[src/rtl/softmax_pkg.sv]
// Shared types and helpers for the softmax front-end sequencer.
// Latency: none (types, constants and a combinational function only).
// Backpressure: not applicable.
package softmax_pkg;

  // bf16 operand as seen by the power-of-two scaling stage
  typedef struct packed {
    logic       sign;
    logic [7:0] exp;
    logic [6:0] mant;
  } bf16_t;

  typedef enum logic {
    LOAD = 1'b0,
    EMIT = 1'b1
  } state_t;

  localparam logic [15:0]       BF16_ONE  = 16'h3F80;
  localparam logic signed [7:0] LOGIT_MIN = 8'sh80;

  // Clamp a 9-bit signed difference into the signed 8-bit shift range
  function automatic logic signed [7:0] sat8(input logic signed [8:0] d);
    if (d[8] && !d[7]) begin
      return 8'sh80;
    end else if (!d[8] && d[7]) begin
      return 8'sh7F;
    end else begin
      return d[7:0];
    end
  endfunction

endpackage

[src/rtl/softmax_vec_buf.sv]
// Vector buffer: VEC_LEN x 8-bit logits (plus a mask bit with SOFTMAX_MASK_EN).
// Latency: write lands on the clock edge; read is combinational.
// Backpressure: none; the sequencer owns all flow control.
module softmax_vec_buf #(
  parameter int VEC_LEN = 16,
  localparam int AW = $clog2(VEC_LEN)
) (
  input  logic                 clk,
  input  logic                 rst_n,
  input  logic                 wr_en,
  input  logic [AW-1:0]        wr_addr,
  input  logic signed [7:0]    wr_data,
`ifdef SOFTMAX_MASK_EN
  input  logic                 wr_mask,
  output logic                 rd_mask,
`endif
  input  logic [AW-1:0]        rd_addr,
  output logic signed [7:0]    rd_data
);

  logic signed [7:0] mem [VEC_LEN];
`ifdef SOFTMAX_MASK_EN
  logic [VEC_LEN-1:0] mask_mem;
`endif

  // Single write port; contents are cleared on reset so stale vectors never leak
  always_ff @(posedge clk or negedge rst_n) begin
    if (!rst_n) begin
      for (int i = 0; i < VEC_LEN; i++) begin
        mem[i] <= '0;
      end
`ifdef SOFTMAX_MASK_EN
      mask_mem <= '0;
`endif
    end else if (wr_en) begin
      mem[wr_addr] <= wr_data;
`ifdef SOFTMAX_MASK_EN
      mask_mem[wr_addr] <= wr_mask;
`endif
    end
  end

  assign rd_data = mem[rd_addr];
`ifdef SOFTMAX_MASK_EN
  assign rd_mask = mask_mem[rd_addr];
`endif

endmodule

[src/rtl/softmax_shift_seq.sv]
// Collects one vector of int8 logits, then replays it as (bf16 seed, x - max) pairs.
// Latency: first pair valid the cycle after the closing input; 1 pair/cycle thereafter.
// Backpressure: out_ready low holds the pair; in_ready is low for the whole replay.
// Optional SOFTMAX_MASK_EN adds in_mask: masked elements skip the max and emit (0, 0).
module softmax_shift_seq
  import softmax_pkg::*;
#(
  parameter int          VEC_LEN = 16,
  parameter logic [15:0] SEED    = BF16_ONE
) (
  input  logic              clk,
  input  logic              rst_n,
  input  logic              in_valid,
  output logic              in_ready,
  input  logic signed [7:0] in_data,
  input  logic              in_last,
`ifdef SOFTMAX_MASK_EN
  input  logic              in_mask,
`endif
  output logic              out_valid,
  input  logic              out_ready,
  output logic [15:0]       out_a,
  output logic signed [7:0] out_shift,
  output logic              out_last
);

  localparam int AW = $clog2(VEC_LEN);
  localparam int CW = $clog2(VEC_LEN + 1);

  state_t            state_q, state_d;
  logic              live_q;
  logic [CW-1:0]     count_q;
  logic [CW-1:0]     len_q;
  logic [AW-1:0]     rd_q;
  logic [AW-1:0]     rd_nxt;
  logic signed [7:0] max_q;
  logic signed [7:0] max_upd;
  bf16_t             a_q;
  logic signed [7:0] shift_q;
  logic              last_q;

  logic              in_fire, out_fire, close, rd_last, emit_done;
  logic              in_masked;
  logic [AW-1:0]     rd_addr;
  logic signed [7:0] rd_data;
  logic              rd_mask;

  // Next pair to register, selected between the closing load and the replay advance
  logic signed [7:0] pair_elem;
  logic signed [7:0] pair_max;
  logic              pair_mask;
  logic              pair_last;
  logic signed [8:0] pair_diff;

  assign in_fire   = in_valid & in_ready;
  assign out_fire  = out_valid & out_ready;
  assign close     = in_fire & (in_last | (count_q == CW'(VEC_LEN - 1)));
  assign rd_last   = (CW'(rd_q) == len_q - CW'(1));
  assign emit_done = out_fire & rd_last;
  assign rd_nxt    = (rd_q == AW'(VEC_LEN - 1)) ? '0 : rd_q + AW'(1);
  assign rd_addr   = (state_q == EMIT) ? rd_nxt : '0;

`ifdef SOFTMAX_MASK_EN
  assign in_masked = in_mask;
`else
  assign in_masked = 1'b0;
  assign rd_mask   = 1'b0;
`endif

  assign max_upd = (!in_masked && (in_data > max_q)) ? in_data : max_q;

  softmax_vec_buf #(.VEC_LEN(VEC_LEN)) u_buf (
    .clk     (clk),
    .rst_n   (rst_n),
    .wr_en   (in_fire),
    .wr_addr (AW'(count_q)),
    .wr_data (in_data),
`ifdef SOFTMAX_MASK_EN
    .wr_mask (in_mask),
    .rd_mask (rd_mask),
`endif
    .rd_addr (rd_addr),
    .rd_data (rd_data)
  );

  // Pair source: on close, element 0 may be the logit arriving this very cycle
  always_comb begin
    pair_elem = rd_data;
    pair_mask = rd_mask;
    pair_max  = max_q;
    pair_last = ((CW'(rd_q) + CW'(2)) == len_q);
    if (state_q == LOAD) begin
      pair_max  = max_upd;
      pair_last = (count_q == '0);
      if (count_q == '0) begin
        pair_elem = in_data;
        pair_mask = in_masked;
      end
    end
    pair_diff = {pair_elem[7], pair_elem} - {pair_max[7], pair_max};
  end

  // State register
  always_ff @(posedge clk or negedge rst_n) begin
    if (!rst_n) state_q <= LOAD;
    else        state_q <= state_d;
  end

  // Next-state logic
  always_comb begin
    state_d = state_q;
    case (state_q)
      LOAD:    if (close)     state_d = EMIT;
      EMIT:    if (emit_done) state_d = LOAD;
      default: state_d = LOAD;
    endcase
  end

  // FSM outputs; live_q keeps in_ready low through reset and its release edge
  always_comb begin
    in_ready  = live_q & (state_q == LOAD);
    out_valid = (state_q == EMIT);
  end

  // Marks the first clock edge after reset release
  always_ff @(posedge clk or negedge rst_n) begin
    if (!rst_n) live_q <= 1'b0;
    else        live_q <= 1'b1;
  end

  // Element counter, running max, vector length and replay index
  always_ff @(posedge clk or negedge rst_n) begin
    if (!rst_n) begin
      count_q <= '0;
      len_q   <= '0;
      rd_q    <= '0;
      max_q   <= LOGIT_MIN;
    end else if (in_fire) begin
      count_q <= count_q + CW'(1);
      max_q   <= max_upd;
      if (close) begin
        len_q <= count_q + CW'(1);
        rd_q  <= '0;
      end
    end else if (emit_done) begin
      count_q <= '0;
      max_q   <= LOGIT_MIN;
    end else if (out_fire) begin
      rd_q <= rd_nxt;
    end
  end

  // Output pair register: loads on close and on every non-final handshake
  always_ff @(posedge clk or negedge rst_n) begin
    if (!rst_n) begin
      a_q     <= '0;
      shift_q <= '0;
      last_q  <= 1'b0;
    end else if (close || (out_fire && !rd_last)) begin
      a_q     <= pair_mask ? bf16_t'(16'h0000) : bf16_t'(SEED);
      shift_q <= pair_mask ? 8'sd0 : sat8(pair_diff);
      last_q  <= pair_last;
    end
  end

  assign out_a     = a_q;
  assign out_shift = shift_q;
  assign out_last  = last_q;

endmodule
[config.mk]
export PLATFORM = asap7
export DESIGN_NAME = softmax_shift_seq
export DESIGN_NICKNAME = d
export VERILOG_FILES = /design/src/rtl/softmax_pkg.sv /design/src/rtl/softmax_vec_buf.sv /design/src/rtl/softmax_shift_seq.sv
export SDC_FILE = /design/constraint.sdc
export NUM_CORES = 1
export LEC_CHECK = 0
export BUFFER_PORTS_ARGS = -buffer_cell BUFx4_ASAP7_75t_R
export CELL_PAD_IN_SITES_DETAIL_PLACEMENT = 0
export CELL_PAD_IN_SITES_GLOBAL_PLACEMENT = 1
export CORE_ASPECT_RATIO = 0.9
export CORE_MARGIN = 3
export CORE_UTILIZATION = 47
export CORNER = TC
export DETAILED_ROUTE_END_ITERATION = 7
export PLACE_DENSITY = 0.73
export SLEW_MARGIN = 5
export SYNTH_ARGS = -nofsm -noshare
export SYNTH_HDL_FRONTEND = slang
export SYNTH_SLANG_ARGS = --single-unit
[constraint.sdc]
# times in ps, capacitances in fF
create_clock -name clk -period 650 [get_ports clk]
set_input_delay 0 -clock clk [delete_from_list [all_inputs] [get_ports clk]]
set_output_delay 0 -clock clk [all_outputs]
set_load 2 [all_outputs]
* Word level (Yosys, flattened, before mapping)
Index checks and enable logic that the tools add are counted.
** Word-level totals
- Bits in registers :: 162
- Bits in latches :: 0
- Memory bits (writable) :: 0
- ROM bits :: 0
- Bits of input ports :: 13
- Output and inout port bits :: 27
- Logic and storage cells :: 88
- Memories :: 0
** Cells by class
- Add/sub/neg operators :: 5
- Multiply operators :: 0
- Div/mod/pow operators :: 0
- Order comparisons :: 4
- Eq/ne operators :: 6
- Shifts and indexed selects :: 0
- Multiplexer cells :: 26
- Bitwise gates (word level) :: 9
- Reduce and logical (&&, ||, !) cells :: 13
** Operators by type and width (number)
- bitwise mux 128 bit :: 1
- two-way mux 8 bit :: 11
- binary-select mux 8 bit (select 4 bit) :: 1
- demux 8 bit (select 4 bit) :: 1
- two-way mux 4 bit :: 6
- greater-or-equal comparator 5 bit (second input constant) :: 2
- two-way mux 5 bit :: 2
- inverter 4 -> 5 bit :: 2
- subtractor 8 x 8 -> 9 bit :: 1
- greater-than comparator 8 bit :: 1
- adder 4 x 2 -> 5 bit (second input constant) :: 1
- adder 5 x 1 -> 5 bit (second input constant) :: 1
- bitwise AND 1 bit :: 5
- == test 4 x 5 -> 1 bit :: 1
- == test 5 x 4 -> 1 bit (second input constant) :: 1
- == test 5 bit :: 1
- logical NOT 5 bit :: 1
- less-than comparator 5 x 1 -> 1 bit (second input constant) :: 1
- subtractor 5 x 1 -> 5 bit (second input constant) :: 1
- adder 4 x 1 -> 4 bit (second input constant) :: 1
- == test 4 bit (second input constant) :: 1
- logical AND 1 bit :: 4
- nonzero test 2 bit :: 2
- logical NOT 1 bit :: 3
- 9 further kinds :: 11

* Longest topological paths before layout
Gate-level depths: netlist of the first run.
- Word-level depth :: 14
- Mapped depth :: 17
- Gate-level depth less buffers :: 15

* By module
From an unflattened synthesis of the first run, not the netlist that was laid out.
** Second synthesis, totals
- Cells, all modules :: 1056
- Area total of the unflattened synthesis :: 149.489 µm²
** Modules (own cells, without submodules)
- softmax_vec_buf :: times used 1, cells an instance 695, area an instance 102.235 µm², sequential area each 48.522 µm²
- softmax_shift_seq :: times used 1, cells an instance 361, area an instance 47.254 µm², sequential area each 12.889 µm²

* Worst setup path before layout of the first run
Ideal clock, no wire load.
- Path kind :: flip-flop to flip-flop
- Start point :: reg rd_q[0]
- End point :: reg shift_q[0], in the netlist out_shift[0]
- Setup time :: 21.5 ps
- Arrival time :: 540.8 ps
- Data required time :: 628.5 ps
- Setup slack :: 87.7 ps
- Cell stages (with the launch flop) :: 17
- Path buffers :: 2
- Clock period less this slack :: 562.3 ps
- Cells stage by stage :: DFFASRHQNx1 > BUFx3 > NAND2x1 > BUFx2 > AO221x1 > AND4x1 > OAI21x1 > OA211x2 > AO221x1 > AO21x1 > AND2x2 > AO21x1 > AO21x1 > FAx1 > AOI21x1 > OA21x2 > AO221x1
** On the way
- Cells in the longest elaborated chain, start to end :: 14
- Elaborated cells on any way between the ends :: 21
- Classes of those cells :: add/sub: 2; eq/ne: 2; mux: 9; bitwise: 1; reduce/logical: 7
** RTL lines
- from (decl) :: line softmax_shift_seq.sv:34 : logic [AW-1:0] rd_q;
- from (signal assigned) :: line softmax_shift_seq.sv:149 : rd_q <= rd_nxt;
- adder 4 x 1 -> 4 bit or == test 4 bit (tied branches) :: line softmax_shift_seq.sv:60 : assign rd_nxt = (rd_q == AW'(VEC_LEN - 1)) ? '0 : rd_q + AW'(1);
- two-way mux 4 bit :: line softmax_shift_seq.sv:60
- two-way mux 4 bit :: line softmax_shift_seq.sv:61 : assign rd_addr = (state_q == EMIT) ? rd_nxt : '0;
- inverter 4 -> 5 bit (implied by the code) :: line softmax_vec_buf.sv:43 : assign rd_data = mem[rd_addr];
- binary-select mux 8 bit (select 4 bit) :: line softmax_vec_buf.sv:43
- two-way mux 8 bit (implied by the code) (2 in series) :: line softmax_vec_buf.sv:43
- two-way mux 8 bit :: line softmax_shift_seq.sv:95 : if (count_q == '0) begin
- two-way mux 8 bit :: line softmax_shift_seq.sv:92 : if (state_q == LOAD) begin
- subtractor 8 x 8 -> 9 bit :: line softmax_shift_seq.sv:100 : pair_diff = {pair_elem[7], pair_elem} - {pair_max[7], pair_max};
- logical NOT 1 bit :: line softmax_pkg.sv:25 : end else if (!d[8] && d[7]) begin
- logical AND 1 bit :: line softmax_pkg.sv:25
- two-way mux 8 bit :: line softmax_pkg.sv:25
- two-way mux 8 bit :: line softmax_pkg.sv:23 : if (d[8] && !d[7]) begin
- to (signal assigned) :: line softmax_shift_seq.sv:161 : shift_q <= pair_mask ? 8'sd0 : sat8(pair_diff);
- to (decl) :: line softmax_shift_seq.sv:39 : logic signed [7:0] shift_q;
Several ways; a longest one is shown, not always the timed one. The select of a mux whose other input is x is not followed.
A chain may end at the register's enable or synchronous reset.

* Final worst setup path of the first run
Ends and elaborated chain as after synthesis.

==> metrics.cfg, run 1 <==
[status]
status = finished, final reports clean

[global_routing]
track_usage_pct = 7.24
grt_pass1_wl_um = 5000
grt.overflow.total = 0
grt_pass1_vias = 8450
grt_max_degree = 76

[place]
dp_slack_ps = 21.4
gp_congestion = 0.571
place_area_um2 = 148
dp.final_hpwl_um = 2190
io_buffers = 30

[drt]
wirelength_m2_um = 1360
dr.first_iter.drc_count = 301
wl_m4_um = 289
via_per_inst = 7.76
dr.pass1.iters = 4
route.detailed.drc = 0
vias = 9969
dr_wl_m3_um = 1600
routed_wl_um = 3320
drtAntennaViolNets = 0
drt-wirelength-per-cell_um = 2.59

[pwr]
switching_share_pct = 40.1
leakagePower_uw = 0.113
p_seq_share_pct = 27.2
p_clk_share_pct = 14.8
cellInternalPower_uw = 1070
powerDensity_mw_per_mm2 = 11400
vdd_drop_max_mv = 2.82
combPwrFrac_pct = 58.0
power.total_uw = 1780
net-switching-power_uw = 715

[yosys]
synth-seq-cells = 162
yosys.area.top_type = DFFASRHQNx1
ys_top_cells_by_area = DFFASRHQNx1 (44%), AO21x1 (9.9%), NOR2x1 (7.3%), BUFx2 (4.5%), AND3x1 (4.1%)
synth_area_um2 = 139
seq_area_frac_synth_pct = 44.1
synthCells = 984
synth_top_cell_area_share_pct = 44.1
ys_warn_count = 1
ys_types = 43
syn_avg_cell_area_um2 = 0.142

[worst_setup_path]
critPathLaunchType = flop
crit_fanout = 59
crit_type = reg2reg
r2r_end = out_shift[0]
end_kind = flop
r2r_slack_ps = 27
worstRegToRegCells = 16
r2r-start = rd_q[0]
arrival_ps = 690
required_ps = 717

[timing]
clock.fmax_mhz = 1610
slew_violations = 0
fin_crit_ps = 623
final.setup.worst_slack_ps = 27.3
tns_ps = 0
layout_worst_path_cycle_share_pct = 95.8
grt_setup_unrepaired = false
slew_headroom_pct = 22.2
finClkSkew_ps = 7.28
hold_viol = 0
setup_viol = 0
tightest_slew_ps = 249

[finish]
antenna_cells = 0
syn2layout_area_growth_pct = 12.0
finalNetCount = 1168
finalInstanceArea_um2 = 156
layout_commonest_cell = TIEHIx1
num-fill-cells = 1503
layout_common_cells = TIEHIx1 (163), DFFASRHQNx1 (162), AO21x1 (157), NOR2x1 (117), AND3x1 (66)
drive_gt1_share_pct = 23.7

[floorplan]
core_um2 = 288
row_count = 59
start_util_pct = 48.3
die_h_um = 22.3
dieWidth_um = 24.1
io_pins = 40
die-area_um2 = 539

[hold_path]
worstHoldPathType = in2async

[clocking]
clkSinkCount = 162
clk_latency_ps = 89
cts_tree = done
clk_pin_slew_ps = 19
cts_buffers = 17
htree_levels = 4
root_buffer = BUFx4
clock_path_buffers = 2

[run]
cap_violations = 0

==> final cells by class <==
| cell class | instances | area [µm²] | area share (%) |
|---|---|---|---|
| multi-input cells | 677 | 68.5 | 43.9 |
| well taps | 118 | 3.44 | 2.20 |
| tie cells | 172 | 7.52 | 4.82 |
| clock buffers | 18 | 3.44 | 2.20 |
| flip-flops and latches | 162 | 61.4 | 39.3 |
| inverters | 46 | 2.04 | 1.31 |
| repair buffers | 77 | 7.13 | 4.57 |
| clock inverters | 14 | 2.58 | 1.65 |
==> registers in the layout, indices dropped and copies added (netlist names), 4 cells and up <==
signal / cells
out_shift: 8
len_q: 5
rd_q: 4
count_q: 5
u_buf.mem: 128
max_q: 8
==> routing by layer <==
| metal | vias up | share of wire [%] | GRT usage, % |
|---|---|---|---|
| M7 | - | 0 | 0 |
| M6 | 0 | 0 | 0 |
| M5 | 0 | 2.1 | 1.49 |
| M4 | 54 | 8.7 | 1.79 |
| M3 | 610 | 48 | 14.1 |
| M2 | 5717 | 41 | 17.8 |
| M1 | 3588 | - | - |
==> stage by stage <==
| stage | cells | hold WS (ps) | utilization (%) |
|---|---|---|---|
| 6_report | 1284 | 0.980 | 54.2 |
| 3_3_place_gp | 1224 | 28.3 | 51.4 |
| 3_5_place_dp | 1224 | 28.2 | 51.4 |
| 2_1_floorplan | 1154 | -26.7 | - |
| 4_1_cts | 1283 | 1.97 | 54.1 |
| 5_1_grt | 1284 | 3.49 | 54.2 |
==> logic make-up (layout without fill, tap and decap cells) <==
family,count (synthesis),in the layout,synth area share (%)
AOI/OAI and AO/OA,315,315,24.2
xor gates and xnor gates,23,23,2.66
adders and majority gates,8,8,0.858
buffers and inverters,143,155,6.68
DFF,162,162,44.1
other,2,172,0.0628
and+or+nand+nor,331,331,21.4
==> Yosys cell counts, drive strengths merged <==
cell type	n
AND2	30
AND3	66
AND4	14
AND5	1
AO21	157
AO211	1
AO22	10
AO221	34
AO31	2
AO32	4
AOI21	6
AOI211	4
AOI22	1
BUF	97
DFFASRHQN	162
FA	2
INV	46
MAJ	6
NAND2	45
NOR2	117
NOR3	4
OA21	48
OA211	29
OA22	1
OA221	1
OA222	1
OA31	2
OA33	1
OAI21	9
OAI22	4
OR2	19
OR3	20
OR4	15
TIEHI	1
TIELO	1
XNOR2	17
XOR2	6
==> worst max-delay path, stage by stage (launching register included) <==
cell,delay [ps]
DFFASRHQNx1,71
BUFx10,37
NAND2x1,41
BUFx6f,36
AO221x1,39
OA21x2,23
AOI211x1,26
OA31x2,38
AO221x1,31
AO21x1,25
AND2x2,23
AO21x1,20
AO21x1,24
FAx1,54
AOI21x1,21
OA21x2,33
AO221x1,24
==> worst max-delay path by stage <==
stage / slack, ps / cells past startpoint / end / startpoint
6_report: 27 / 16 / out_shift[0] / rd_q[0]
5_1_grt: 7 / 16 / out_shift[3] / rd_q[0]
4_1_cts: 20 / 16 / out_shift[3] / rd_q[0]
3_5_place_dp: 21 / 16 / out_shift[3] / rd_q[0]
3_3_place_gp: 30 / 16 / out_shift[0] / rd_q[0]
2_1_floorplan: 88 / 16 / out_shift[0] / rd_q[0]
==> power groups by stage <==
| stage | combinational [µW] | sequential, µW | clock, µW |
|---|---|---|---|
| 2_1_floorplan | 894 | 479 | 0 |
| 3_3_place_gp | 1020 | 493 | 0 |
| 3_5_place_dp | 1020 | 492 | 0 |
| 4_1_cts | 1030 | 486 | 266 |
| 5_1_grt | 1080 | 490 | 275 |
| 6_report | 1030 | 484 | 264 |
==> timing repair <==
item,CTS,global route
gates resized for setup,0,0
endpoints found under the hold margin,192,0
endpoints found under the setup margin,0,7
setup buffers,0,1
hold buffers,27,0
No activity file was read; power rests on OpenSTA's default activity.
==> run 2: changes to the inputs <==
Settings changed: CORE_MARGIN 3 to unset, GPL_TIMING_DRIVEN set to 0.
Clock period 650 ps to 810 ps, I/O delays scaled along.
==> run 2 against run 1 <==
Net effect:
- combinational power fell by 15%
- register-to-register slack improved by 120 ps
- critical path depth did not move
- critical endpoint is now out_shift[1]
- clock skew up 4.0 ps
- critical path type unchanged
- die area down 32%
- first-iteration DRC count is 6.3% higher
- via count rose by 8.0%
- largest cell class unchanged
- sequential share of layout area decreased by 1.5 points
==> metrics.cfg, run 2 (synthesis results as in run 1) <==
[status]
status = finished, final reports clean

[drt]
route.detailed.drc = 0  ; unchanged
routed_wl_um = 3890  ; +17%
via_per_inst = 7.88  ; +1.5%
drt-wirelength-per-cell_um = 2.85  ; +10%
dr.pass1.iters = 6  ; +2
drtAntennaViolNets = 0  ; unchanged
dr.first_iter.drc_count = 320  ; +6.3%
vias = 10800  ; +8.0%

[floorplan]
core_um2 = 293  ; +1.7%
row_count = 60  ; +1.7%
io_pins = 40  ; unchanged
die-area_um2 = 369  ; -32%
die_h_um = 18.3  ; -18%
start_util_pct = 47.5  ; -0.81 points
dieWidth_um = 20.1  ; -17%

[place]
gp_congestion = 0.602  ; +5.6%
dp_slack_ps = 155  ; +134 ps
io_buffers = 30  ; unchanged
dp.final_hpwl_um = 2740  ; +25%

[pwr]
vdd_drop_max_mv = 2.88  ; +2.4%
leakagePower_uw = 0.123  ; +8.6%
powerDensity_mw_per_mm2 = 9140  ; -20%

[finish]
layout_common_cells = TIEHIx1 (163), DFFASRHQNx1 (162), AO21x1 (157), NOR2x1 (117), BUFx2 (113)
drive_gt1_share_pct = 28.6  ; +4.9 points
layout_commonest_cell = TIEHIx1
syn2layout_area_growth_pct = 16.5
largest_reg_flops = 128  ; unchanged
antenna_cells = 0  ; unchanged
top_register = u_buf.mem
finalNetCount = 1248  ; +6.8%

[hold_path]
worstHoldPathType = in2reg

[timing]
hold_viol = 0  ; unchanged
layout_worst_path_cycle_share_pct = 82.0  ; -14 points
finClkSkew_ps = 11.3  ; +4.02 ps
slew_headroom_pct = 57.9  ; +36 points
grt_setup_unrepaired = false
clock.fmax_mhz = 1510  ; -6.2%
tightest_slew_ps = 135  ; -114 ps
setup_viol = 0  ; unchanged
final.setup.worst_slack_ps = 146  ; +119 ps
fin_crit_ps = 664  ; +41.4 ps
tns_ps = 0  ; unchanged
slew_violations = 0  ; unchanged

[worst_setup_path]
worst_path_most_repeated_cell = AO21x1
slowest_delay_ps = 90  ; +19 ps
crit_fanout = 10  ; -83%
required_ps = 876  ; +159 ps
critPathLaunchType = flop
critPathSlowestCell = DFFASRHQNx1
end_kind = flop
crit_path_cell_trace = XOR2x2 > NAND2x1 > BUFx2 > BUFx3 > OA21x2 > AOI211x1 > OA31x2 > AO221x1 > AO21x1 > AND2x2 > AO21x1 > AO21x1 > FAx1 > AOI21x1 > OA21x2 > AO221x1
crit_type = reg2reg
arrival_ps = 731  ; +41 ps

[run]
cap_violations = 0  ; unchanged

[clocking]
root_buffer = BUFx4
clkSinkCount = 162  ; unchanged
cts_buffers = 17  ; unchanged
clk_pin_slew_ps = 18  ; about the same
htree_levels = 4  ; unchanged
clk_latency_ps = 93  ; +3 ps
clock_path_buffers = 2  ; unchanged
cts_tree = done

[global_routing]
grt_pass1_wl_um = 5590  ; +12%
grt_max_degree = 58  ; -24%
grt.overflow.total = 0  ; unchanged
grt_pass1_vias = 8802  ; +4.2%
track_usage_pct = 12.6  ; +5.3 points

run 2: final timing paths:
check / start / endpoint / slack [ps] / depth (start not counted)
min in group asynchronous: rst_n / u_buf.mem[69] / 12 / 7
max in group asynchronous: rst_n / max_q[7] / 700 / 7
worst max register to register: rd_q[0] / out_shift[1] / 146 / 16
worst min register to register: rd_q[3] / rd_q[3] / 68 / 1
worst max-delay path: rd_q[0] / out_shift[1] / 146 / 16
worst min-delay path: in_data[6] / u_buf.mem[54] / 1 / 4
run 2: report_power, final:
group          leakage [µW]  internal [µW]  switching [µW]  total (µW)
clock               0.00767            121            98.2         219
sequential           0.0314            330            60.1         390
combinational        0.0835            436             439         875
total                 0.123            886             597        1480
run 2: metrics by stage:
step / util [%] / std cells / power [µW] / instance area [µm²] / hold WS [ps]
6_report: 55.4 / 1366 / 1480 / 162 / 1.09
5_1_grt: 55.4 / 1366 / 1530 / 162 / 0.826
4_1_cts: 55.3 / 1362 / 1480 / 162 / 1.15
3_5_place_dp: 52.8 / 1307 / 1260 / 155 / 22.7
3_3_place_gp: 52.3 / 1304 / 1250 / 153 / 45.8
2_1_floorplan: - / 1154 / 1100 / 147 / -26.7
run 2: final cells by class:
class,instances,area (µm²)
fillers,1608,131
multi-input cells,677,68.5
flip-flops and latches,162,61.4
tie cells,172,7.52
plain buffers,97,7.26
repair buffers,60,6.46
clock buffers,24,4.58
well taps,120,3.50
inverters,46,2.04
clock inverters,8,0.977
run 2: layer usage:
layer  wire [µm]  track usage (%)
M2          1580             33.5
M3          1780             23.1
M4           475             3.57
M5            59             1.90
M6             0                0
M7             0                0
run 2: worst max-delay path: cells and delay by family, from the launching register on:
| kind | cells | cell delay [ps] |
|---|---|---|
| AND/OR/NAND/NOR | 2 | 46 |
| flip-flops | 1 | 90 |
| XOR/XNOR | 1 | 55 |
| buffers and inverters | 2 | 78 |
| AO/OA/AOI/OAI | 10 | 301 |
| adder cells (fa/ha/maj) | 1 | 67 |
run 2: what timing repair did:
action,4_1_cts,5_1_grt
setup endpoints to repair,0,0
hold buffers,23,4
setup buffers,0,0
hold endpoints to repair,233,12
==> run 3: changes to the inputs <==
Clock period 810 ps to 650 ps, I/O delays scaled along.
==> run 3 against run 2 <==
Net effect:
- count of clock-buffer cells in the layout is the same
- worst setup slack got worse by 130 ps
- first-iteration DRC count fell by 1.3%
- die area did not move
- largest power group unchanged
- power up 26%
- final cell count increased by 0.37%
- clock skew increased by 2.6 ps
- via count up 1.3%
- combinational power is 28% higher
- routed wire length rose by 0.13%
- maximum frequency is 4.2% higher
- global-route usage is essentially flat
==> metrics.cfg, run 3 (synthesis results as in run 1) <==
[status]
status = finished, final reports clean

[timing]
slew_violations = 0  ; unchanged
whs_ps = 1.07  ; -0.0112 ps
setup_viol = 0  ; unchanged
fin_crit_ps = 637  ; -26.9 ps
tns_ps = 0  ; unchanged
clock.fmax_mhz = 1570  ; +4.2%
finClkSkew_ps = 13.9  ; +2.56 ps
tightest_slew_ps = 138  ; +3.22 ps
layout_worst_path_cycle_share_pct = 98.0  ; +16 points
slew_headroom_pct = 56.9  ; -1.0 points
grt_setup_unrepaired = false
hold_viol = 0  ; unchanged

[worst_setup_path]
crit_start = rd_q[0]
critPathLaunchType = flop
r2r_end = out_shift[1]
crit_type = reg2reg
r2r-start = rd_q[0]
r2r_slack_ps = 13  ; -133 ps
worstRegToRegCells = 17  ; +1
endpoint = out_shift[1]
crit_fanout = 10  ; unchanged
arrival_ps = 703  ; -28 ps
required_ps = 716  ; -161 ps
end_kind = flop

[finish]
top_register = u_buf.mem
antenna_cells = 0  ; unchanged
multi_input_area_um2 = 68.6  ; about the same
largest_reg_flops = 128  ; unchanged
syn2layout_area_growth_pct = 17.0
num-fill-cells = 1611  ; +0.19%
finalNetCount = 1253  ; +0.40%
layout_commonest_cell = TIEHIx1
drive_gt1_share_pct = 28.9  ; +0.37 points
regArea_um2 = 61.4  ; unchanged
layout_common_cells = TIEHIx1 (163), DFFASRHQNx1 (162), AO21x1 (157), NOR2x1 (117), BUFx2 (105)

[drt]
dr.first_iter.drc_count = 316  ; -1.3%
drt-wirelength-per-cell_um = 2.84  ; -0.24%
routed_wl_um = 3900  ; +0.13%
vias = 10900  ; +1.3%
dr_wl_m3_um = 1780  ; +0.17%
via_per_inst = 7.96  ; +0.98%
drtAntennaViolNets = 0  ; unchanged
route.detailed.drc = 0  ; unchanged
wl_m4_um = 480  ; +1.1%
wirelength_m2_um = 1570  ; -0.44%
dr.pass1.iters = 6  ; unchanged

[global_routing]
grt_max_degree = 58  ; unchanged
grt.overflow.total = 0  ; unchanged
track_usage_pct = 12.6  ; about the same
grt_pass1_vias = 8807  ; +0.057%
grt_pass1_wl_um = 5590  ; about the same

[clocking]
root_buffer = BUFx4
clkSinkCount = 162  ; unchanged
clock_path_buffers = 2  ; unchanged
clk_pin_slew_ps = 18  ; about the same
cts_tree = done
htree_levels = 4  ; unchanged
cts_buffers = 17  ; unchanged
clk_latency_ps = 95  ; +2 ps

[run]
cap_violations = 0  ; unchanged

[floorplan]
io_pins = 40  ; unchanged
die-area_um2 = 369  ; unchanged
row_count = 60  ; unchanged
die_h_um = 18.3  ; unchanged
start_util_pct = 47.5  ; unchanged
core_um2 = 293  ; unchanged
dieWidth_um = 20.1  ; unchanged

[place]
dp.final_hpwl_um = 2740  ; unchanged
io_buffers = 30  ; unchanged
gp_congestion = 0.602  ; unchanged

[pwr]
vdd_drop_max_mv = 3.59  ; +25%
leakagePower_uw = 0.124  ; +0.92%
powerDensity_mw_per_mm2 = 11500  ; +26%

[hold_path]
worstHoldPathType = in2reg

run 3: changes by cell type in the layout (fill, tap and decap cells not counted), sizes merged:
cell,delta
BUF,+5
run 3: stage by stage:
stage	cells	setup WS (ps)	total power [µW]	cell area [µm²]	util [%]
final	1371	12.8	1870	163	55.6
after global routing	1371	0.504	1920	163	55.6
after CTS	1363	6.83	1840	162	55.3
after detailed placement	1307	-5.06	1560	155	52.8
after global placement	1304	-6.08	1560	153	52.3
after floorplan	1154	87.7	1370	147	-
run 3: report_power, final:
part           switching, µW  internal [µW]
sequential              72.5            411
clock                    123            150
combinational            555            561
run 3: area by class of cell:
type,count,area share [%]
tie cells,172,4.62
clock buffers,24,2.81
plain buffers,97,4.55
well taps,120,2.15
multi-input cells,677,42.1
repair buffers,65,4.27
clock inverters,8,0.599
flip-flops and latches,162,37.7
inverters,46,1.25
run 3: worst min-delay path by stage:
stage / from / end / slack, ps / cells past startpoint
4_1_cts: rst_n / u_buf.mem[82] / 1 / 6
2_1_floorplan: rst_n / max_q[7] / -27 / 0
3_3_place_gp: in_valid / max_q[7] / 46 / 3
6_report: in_data[6] / u_buf.mem[54] / 1 / 4
3_5_place_dp: rst_n / u_buf.mem[70] / 23 / 2
5_1_grt: in_data[5] / u_buf.mem[117] / 0.8 / 4
run 3: what timing repair did:
| item | CTS | global route |
|---|---|---|
| hold buffers | 23 | 4 |
| setup buffers | 1 | 4 |
| pin swaps | 0 | 2 |
| endpoints found under the setup margin | 6 | 6 |
| endpoints found under the hold margin | 233 | 12 |
run 3: per-layer routing:
| metal | track usage (%) | share of wire [%] | vias up |
|---|---|---|---|
| M3 | 23.2 | 46 | 876 |
| M5 | 1.90 | 1.6 | 2 |
| M4 | 3.57 | 12 | 70 |
| M1 | - | - | 3758 |
| M6 | 0 | 0.026 | 0 |
| M7 | 0 | 0 | - |
| M2 | 33.5 | 40 | 6205 |
run 3: critical path: stages, from the launching register on:
cell and delay (ps):
DFFASRHQNx1 61, BUFx6f 26, XOR2x2 43, NAND2x1 22, BUFx3 33, BUFx4f 32, OA21x2 28, AOI211x1 29
OA31x2 40, AO221x1 31, AO21x1 25, AND2x2 24, AO21x1 21, AO21x1 25, FAx1 69, AOI21x1 40
OA21x2 37, AO221x1 23
